==> src/rtl/pwm_multi_drv.sv <==
// Multi-channel PWM generator with a shared prescaler/period, edge or center alignment and shadowed duty/period.
// pwm and period_strobe are registered (1 clock after cnt); host reads return data 1 clock after the strobe; no backpressure.
module pwm_multi_drv #(
  parameter int NUM_CH = 3,
  parameter int CNT_W  = 16
) (
  input  logic              host_clk,
  input  logic              host_rst_l,
  input  logic [15:0]       host_addr,
  input  logic [15:0]       host_wr_data,
  output logic [15:0]       host_rd_data,
  input  logic              host_cs,
  input  logic              host_rd_en,
  input  logic              host_wr_en,
  output logic [NUM_CH-1:0] pwm,
  output logic              period_strobe
);

  localparam logic [CNT_W-1:0] ONE        = CNT_W'(1);
  localparam logic [7:0]       A_CTRL     = 8'h00;
  localparam logic [7:0]       A_PRESCALE = 8'h01;
  localparam logic [7:0]       A_PERIOD   = 8'h02;
  localparam logic [7:0]       A_POL      = 8'h03;
  localparam logic [7:0]       A_CNT      = 8'h04;

  logic [1:0]        ctrl_q, ctrl_d;
  logic [CNT_W-1:0]  prescale_q, prescale_d;
  logic [CNT_W-1:0]  period_sh_q, period_sh_d;
  logic [CNT_W-1:0]  period_act_q, period_act_d;
  logic [NUM_CH-1:0] pol_q, pol_d;
  logic [CNT_W-1:0]  duty_sh_q [NUM_CH];
  logic [CNT_W-1:0]  duty_sh_d [NUM_CH];
  logic [CNT_W-1:0]  duty_act_q [NUM_CH];
  logic [CNT_W-1:0]  duty_act_d [NUM_CH];
  logic [CNT_W-1:0]  pre_q, pre_d;
  logic [CNT_W-1:0]  cnt_q, cnt_d;
  logic              dir_dn_q, dir_dn_d;
  logic              bnd_q, bnd_d;
  logic              strobe_q, strobe_d;
  logic [NUM_CH-1:0] pwm_q, pwm_d;
  logic [15:0]       rd_data_q, rd_data_d;

  logic [7:0]       addr;
  logic [CNT_W-1:0] wdat;
  logic             wr, rd, en, center, tick, mode_chg, bnd, load;
  logic [15:0]      rd_val;
  logic             unused_bits;

  assign addr        = host_addr[7:0];
  assign wdat        = host_wr_data[CNT_W-1:0];
  assign wr          = host_cs & host_wr_en;
  assign rd          = host_cs & host_rd_en;
  assign en          = ctrl_q[0];
  assign center      = ctrl_q[1];
  assign unused_bits = ^{host_addr[15:8], host_wr_data};

  always_comb begin
    ctrl_d      = ctrl_q;
    prescale_d  = prescale_q;
    period_sh_d = period_sh_q;
    pol_d       = pol_q;
    duty_sh_d   = duty_sh_q;
    if (wr) begin
      case (addr)
        A_CTRL:     ctrl_d      = host_wr_data[1:0];
        A_PRESCALE: prescale_d  = wdat;
        A_PERIOD:   period_sh_d = wdat;
        A_POL:      pol_d       = host_wr_data[NUM_CH-1:0];
        default:    ;
      endcase
      for (int i = 0; i < NUM_CH; i++)
        if (addr == 8'(16 + i)) duty_sh_d[i] = wdat;
    end
  end

  always_comb begin
    rd_val = '0;
    case (addr)
      A_CTRL:     rd_val = {14'd0, ctrl_q};
      A_PRESCALE: rd_val = 16'(prescale_q);
      A_PERIOD:   rd_val = 16'(period_sh_q);
      A_POL:      rd_val = 16'(pol_q);
      A_CNT:      rd_val = 16'(cnt_q);
      default:    ;
    endcase
    for (int i = 0; i < NUM_CH; i++)
      if (addr == 8'(16 + i)) rd_val = 16'(duty_sh_q[i]);
    rd_data_d = rd ? rd_val : rd_data_q;
  end

  // A CENTER flip while running restarts the count on the write edge without a boundary.
  assign mode_chg = wr && (addr == A_CTRL) && (host_wr_data[1] != center);
  assign tick     = en && (pre_q >= prescale_q);

  always_comb begin
    pre_d    = pre_q;
    cnt_d    = cnt_q;
    dir_dn_d = dir_dn_q;
    bnd      = 1'b0;
    if (!en || mode_chg) begin
      pre_d    = '0;
      cnt_d    = '0;
      dir_dn_d = 1'b0;
    end else begin
      pre_d = tick ? '0 : pre_q + ONE;
      if (tick) begin
        if (!center) begin
          if (cnt_q >= period_act_q) begin
            cnt_d = '0;
            bnd   = 1'b1;
          end else begin
            cnt_d = cnt_q + ONE;
          end
        end else if (period_act_q == '0) begin
          cnt_d    = '0;
          dir_dn_d = 1'b0;
          bnd      = 1'b1;
        end else if (!dir_dn_q) begin
          if (cnt_q >= period_act_q) begin
            if (period_act_q == ONE) begin
              cnt_d = '0;
              bnd   = 1'b1;
            end else begin
              cnt_d    = period_act_q - ONE;
              dir_dn_d = 1'b1;
            end
          end else begin
            cnt_d = cnt_q + ONE;
          end
        end else if (cnt_q <= ONE) begin
          cnt_d    = '0;
          dir_dn_d = 1'b0;
          bnd      = 1'b1;
        end else begin
          cnt_d = cnt_q - ONE;
        end
      end
    end
  end

  // Active copies sample the pre-write shadows, so a same-edge write waits one more period.
  assign load = !en || bnd;

  always_comb begin
    period_act_d = load ? period_sh_q : period_act_q;
    duty_act_d   = load ? duty_sh_q : duty_act_q;
    bnd_d        = bnd;
    strobe_d     = en && bnd_q;
    for (int i = 0; i < NUM_CH; i++)
      pwm_d[i] = en ? ((cnt_q < duty_act_q[i]) ^ pol_q[i]) : pol_q[i];
  end

  always_ff @(posedge host_clk or negedge host_rst_l) begin
    if (!host_rst_l) begin
      ctrl_q       <= '0;
      prescale_q   <= '0;
      period_sh_q  <= '0;
      period_act_q <= '0;
      pol_q        <= '0;
      duty_sh_q    <= '{default: '0};
      duty_act_q   <= '{default: '0};
      pre_q        <= '0;
      cnt_q        <= '0;
      dir_dn_q     <= 1'b0;
      bnd_q        <= 1'b0;
      strobe_q     <= 1'b0;
      pwm_q        <= '0;
      rd_data_q    <= '0;
    end else begin
      ctrl_q       <= ctrl_d;
      prescale_q   <= prescale_d;
      period_sh_q  <= period_sh_d;
      period_act_q <= period_act_d;
      pol_q        <= pol_d;
      duty_sh_q    <= duty_sh_d;
      duty_act_q   <= duty_act_d;
      pre_q        <= pre_d;
      cnt_q        <= cnt_d;
      dir_dn_q     <= dir_dn_d;
      bnd_q        <= bnd_d;
      strobe_q     <= strobe_d;
      pwm_q        <= pwm_d;
      rd_data_q    <= rd_data_d;
    end
  end

  assign pwm           = pwm_q;
  assign period_strobe = strobe_q;
  assign host_rd_data  = rd_data_q;

endmodule
==> config.mk <==
export PLATFORM = asap7
export DESIGN_NAME = pwm_multi_drv
export DESIGN_NICKNAME = d
export VERILOG_FILES = /design/src/rtl/pwm_multi_drv.sv
export SDC_FILE = /design/constraint.sdc
export NUM_CORES = 1
export LEC_CHECK = 0
export ABC_AREA = 1
export BUFFER_PORTS_ARGS = -buffer_cell BUFx2_ASAP7_75t_R
export CORE_MARGIN = 1
export CORE_UTILIZATION = 50
export CORNER = BC
export DETAILED_ROUTE_END_ITERATION = 8
export PLACE_DENSITY = 0.79
export SYNTH_ARGS = -nofsm -noshare
export SYNTH_HDL_FRONTEND = slang
export SYNTH_SLANG_ARGS = --single-unit
==> constraint.sdc <==
# times in ps, capacitances in fF
create_clock -name host_clk -period 330 [get_ports host_clk]
set_clock_uncertainty 5 [all_clocks]
set_input_delay 49.5 -clock host_clk [delete_from_list [all_inputs] [get_ports host_clk]]
set_output_delay 49.5 -clock host_clk [all_outputs]
set_load 2 [all_outputs]
After elaboration in Yosys (flattened, before gate mapping)
Index checks and enable logic that the tools add are counted.
Widths: inputs -> output; s select.

operators by class
  add/subtract/negate cells = 4
  $lt $le $gt $ge = 6
  eq/ne operators = 9
  muxes and demuxes = 35
  bitwise logic cells = 5
  reductions and logical operators = 19

operators with widths
  cell                   number
  $mux 16                14
  $pmux 16 s5            1
  $lt 16x16->1           3
  $add 16x1->16 const B  2
  $ge 16x16->1           2
  $sub 16x1->16 const B  2
  $eq 8x5->1 const B     3
  $mux 1                 20
  $eq 16x1->1 const B    1
  $eq 8x2->1 const B     2
  $le 16x1->1 const B    1
  $logic_not 16->1       1
  $reduce_and 2->1       8
  $eq 8x1->1 const B     1
  $eq 8x3->1 const B     1
  $logic_not 8->1        1
  $logic_and 1x1->1      4
  $reduce_bool 2->1      2
  $xor 1x1->1            3
  $and 1x1->1            2
  $logic_or 1x1->1       2
  $logic_not 1->1        1
  $ne 1x1->1             1

word-level totals
  bits in registers = 203
  output and inout port bits = 20
  logic and storage cells = 96

Depth between registers and ports, before layout
  word-level depth = 9
  gate-level depth with buffers = 17
  gate-level depth less buffers = 13

Least setup slack after synthesis
Ideal clock, no wire load.

  path kind = reg-to-reg
  from = register period_act_q[15]
  to = register period_act_q[7]
  library setup time = 15.0 ps
  arrival time = 251.9 ps
  path slack = 58.1 ps
  cell stages (with the launch flop) = 17
  buffers on the path = 3
  cell sequence = DFFASRHQNx1 INVx2 NAND2x1 NAND2x2 NOR2x2 NAND2x2 NOR2x1 INVx2 OAI21x1 BUFx6f NAND2x2 NAND2x1 AOI21x1 BUFx12f BUFx12f NAND2x2 NAND2x2

between the ends
  longest elaborated chain between the ends = 9
  elaborated cells on any way between the ends = 12

RTL lines
  element                                                               RTL line  text
  start, declared                                                       29        logic [CNT_W-1:0] period_act_q, period_act_d;
  start signal, assigned                                                173       period_act_q <= period_act_d;
  parallel branches: the longest is 5 deep, another holds $ge 16x16->1  -
  $mux 1 *                                                              107       if (!center) begin
  $mux 1 *                                                              106       if (tick) begin
  $mux 1 *                                                              100       if (!en || mode_chg) begin
  $logic_or 1x1->1 *                                                    142       assign load = !en || bnd;

Mark *: on every way between the ends.
A chain may end at the register's enable or synchronous reset.

Final worst setup path
  from = register cnt_q[15]
  to = register period_act_q[0]

between the ends
  longest elaborated chain between the ends = 8
  elaborated cells on any way between the ends = 11

RTL lines
  element                                      RTL line       text
  start, declared                              36             logic [CNT_W-1:0] cnt_q, cnt_d;
  start signal, assigned                       178            cnt_q <= cnt_d;
  $ge 16x16->1 or $le 16x1->1 (tied branches)  108, 119, 130
  $mux 1 (on tied branches)                    119, 130
  $mux 1                                       118            end else if (!dir_dn_q) begin
  $mux 1                                       114            end else if (period_act_q == '0) begin
  $mux 1 *                                     107
  $mux 1 *                                     106
  $mux 1 *                                     100
  $logic_or 1x1->1 *                           142

Mark *: on every way between the ends. The rest lies on a longest branch, timed or not.

==> results.ini <==
[outcome]
outcome = complete, no violations

[final_layout]
final_common_cell = INVx1
area_growth_pct = 10.1
layout_common_cells = INVx1 (253), DFFASRHQNx1 (203), TIEHIx1 (203)
final_nets = 1906
stdcell_count = 2036
final_layout_size_suffix_gt1_share_pct = 22.3
diodes = 0

[cts]
clk_pin_slew_ps = 12
cts_tree = built
clock_latency_ps = 73
clockBufferDepth = 3
cts_sinks = 203
cts_buffers = 24
cts_resized = 0
cts_root_buf = BUFx4
cts_max_level = 1

[global_route]
gr-total-overflow = 0
track_usage_pct = 10.2
grt_max_degree = 53
grt_pass1_vias = 13039
grt_pass1_wl_um = 6780

[placement]
place_inst = 1983
port_buffers = 48
hpwl_um = 3360
globalplace.congestion = 0.574

[setup_path]
end_kind = register
cp.arrival_ps = 369
start_kind = register
cp.required_ps = 380
critPathMaxFanout = 40
crit_type = register to register

[power_and_ir_drop]
leakagePower_uw = 0.130
peakVddDrop_mv = 3.43
p_per_area_nw_per_um2 = 7440

[logic_synthesis]
synth_area_sq_um = 214
syn_inst = 1597
synth_cell_types = 43
ys_ff_latch = 203
synth_comb_area_leader = simple AND/OR/NAND/NOR gates
synth-compound-area-share_pct = 22.4
yosysWarnings = 1
synth-xor-area-share_pct = 3.68
synth_fa_ha_area_share_pct = 0.613
ys_seq_area_share_pct = 36.0
synth_simple_gate_area_share_pct = 28.0
avgSynthCellArea_sq_um = 0.134

[detailed_routing]
dr.pass1.iters = 4
vias_per_cell = 7.05
drc = 0
ant_nets = 0
num_vias = 14363
wirelength_um = 4270
wl_per_cell_um = 2.10
first_iter_violations = 282

[timing]
slew_viol_final = 0
fin_crit_ps = 319
maxSlewHeadroom_pct = 61.8
fmax_mhz = 3130
setup_violations = 0
rsz0062_at_grt = false
final.setup.tns_ps = 0
hold_viol = 0
worst_pin_slew_ps = 122
fin_crit_sh_pct = 96.7

[floorplan]
start_util_pct = 50.6
ios = 57
die_area_sq_um = 515
dieHeight_um = 22.7
core-area_sq_um = 423
die_w_um = 22.7
fp-row-count = 76

[min_path]
hold_class = input pin to async pin

[run]
maxCapViolations = 0

-- metal layers --
layer,wire [um],vias to the layer above,GRT usage (%)
M6,0,0,0
M4,480,92,1.80
M1,-,5421,-
M5,93,0,1.69
M3,2180,936,21.6
M7,0,-,0
M2,1510,7914,24.4
-- path summary, 6_finish.rpt --
kind	start	to	slack, ps	depth (start not counted)
setup / recovery	cnt_q[15]	period_act_q[0]	11	14
hold / removal	host_rst_l	duty_act_q[2]	2	2
setup reg to reg	cnt_q[15]	period_act_q[0]	11	14
hold reg to reg	bnd_q	period_strobe	32	1
max in group asynchronous	host_rst_l	period_sh_q[12]	230	3
min in group host_clk	host_wr_data[1]	pol_q[1]	5	3
-- report_power, final --
group | leakage (uW) | total (uW) | switching, uW | internal, uW
clock network | 0.00481 | 757 | 332 | 425
logic | 0.105 | 390 | 252 | 137
registers | 0.0208 | 606 | 20.1 | 586
-- state kept, by name, indices dropped and copies added, names as in the netlist --
name / cells
bnd_q: 1
cnt_q: 16
ctrl_q: 2
dir_dn_q: 1
duty_act_q: 48
duty_sh_q: 48
host_rd_data: 16
period_act_q: 16
period_sh_q: 16
period_strobe: 1
pol_q: 3
pre_q: 16
prescale_q: 16
pwm: 3
-- final cells by class --
cell class / count / area (sq um)
clock buffers: 39 / 5.64
tie cells: 203 / 8.88
inverters: 267 / 12.1
well taps: 152 / 4.43
multi-input cells: 1050 / 117
fillers: 2067 / 188
repair buffers: 120 / 10.4
clock inverters: 2 / 0.160
flip-flops and latches: 203 / 77.0
-- stage by stage --
stage	hold slack, ps	setup slack [ps]	power [uW]	area, sq um	utilization, %
final	2.01	10.9	1750	236	55.7
after global placement	32.2	27.0	999	229	54.1
after global routing	0.754	2.80	1810	236	55.7
after CTS	1.81	22.9	1760	235	55.6
after floorplan	27.6	58.1	934	223	-
after detailed placement	32.2	24.0	1000	229	54.1
-- Yosys cell counts (all sizes together) --
cell	instances	area (sq um)
DFFASRHQN	203	77.0
OA211	5	0.583
NAND2	274	31.4
NAND3	15	2.41
AND3	25	2.20
XNOR2	11	1.76
AO21	115	10.1
OR5	3	0.350
BUF	76	7.81
OR3	2	0.175
XOR2	38	6.11
AND5	2	0.233
AND4	8	0.816
OA31	1	0.219
AOI21	74	8.63
AND2	24	2.10
NOR3	11	1.76
AOI211	1	0.175
OA21	23	2.35
TIEHI	1	0.0437
AO22	20	2.62
MAJ	10	1.31
OA22	1	0.146
INV	267	12.1
AOI22	27	3.94
OR4	9	0.919
OR2	3	0.262
AOI221	17	3.47
OAI22	3	0.437
NOR2	197	17.4
OAI21	131	15.3
-- critical path, cell delays in order, from the launching register on --
cell and delay [ps]:
DFFASRHQNx1 67, INVx8 17, NAND2x2 11, NAND2x2 12, NOR2x2 11, AOI21x1 12, OAI21x1 15, INVx2 11
OAI21x1 14, NAND2x2 12, NAND2x1 9, AOI21x1 18, BUFx24 30, NAND2x2 14, NAND2x2 10
-- cells by family after synthesis --
kind of cell	after synthesis
AND/OR/NAND/NOR	573
buffers and inverters	343
other	1
adder cells (fa/ha/maj)	10
XOR/XNOR	49
AO/OA/AOI/OAI	418
flip-flops	203
-- what timing repair did --
action | in CTS | in global routing
endpoints found under the hold margin | 40 | 0
endpoints found under the setup margin | 0 | 1
hold buffers | 9 | 0
setup buffers | 0 | 3
Note: power is estimated with default switching activity, not from simulation.
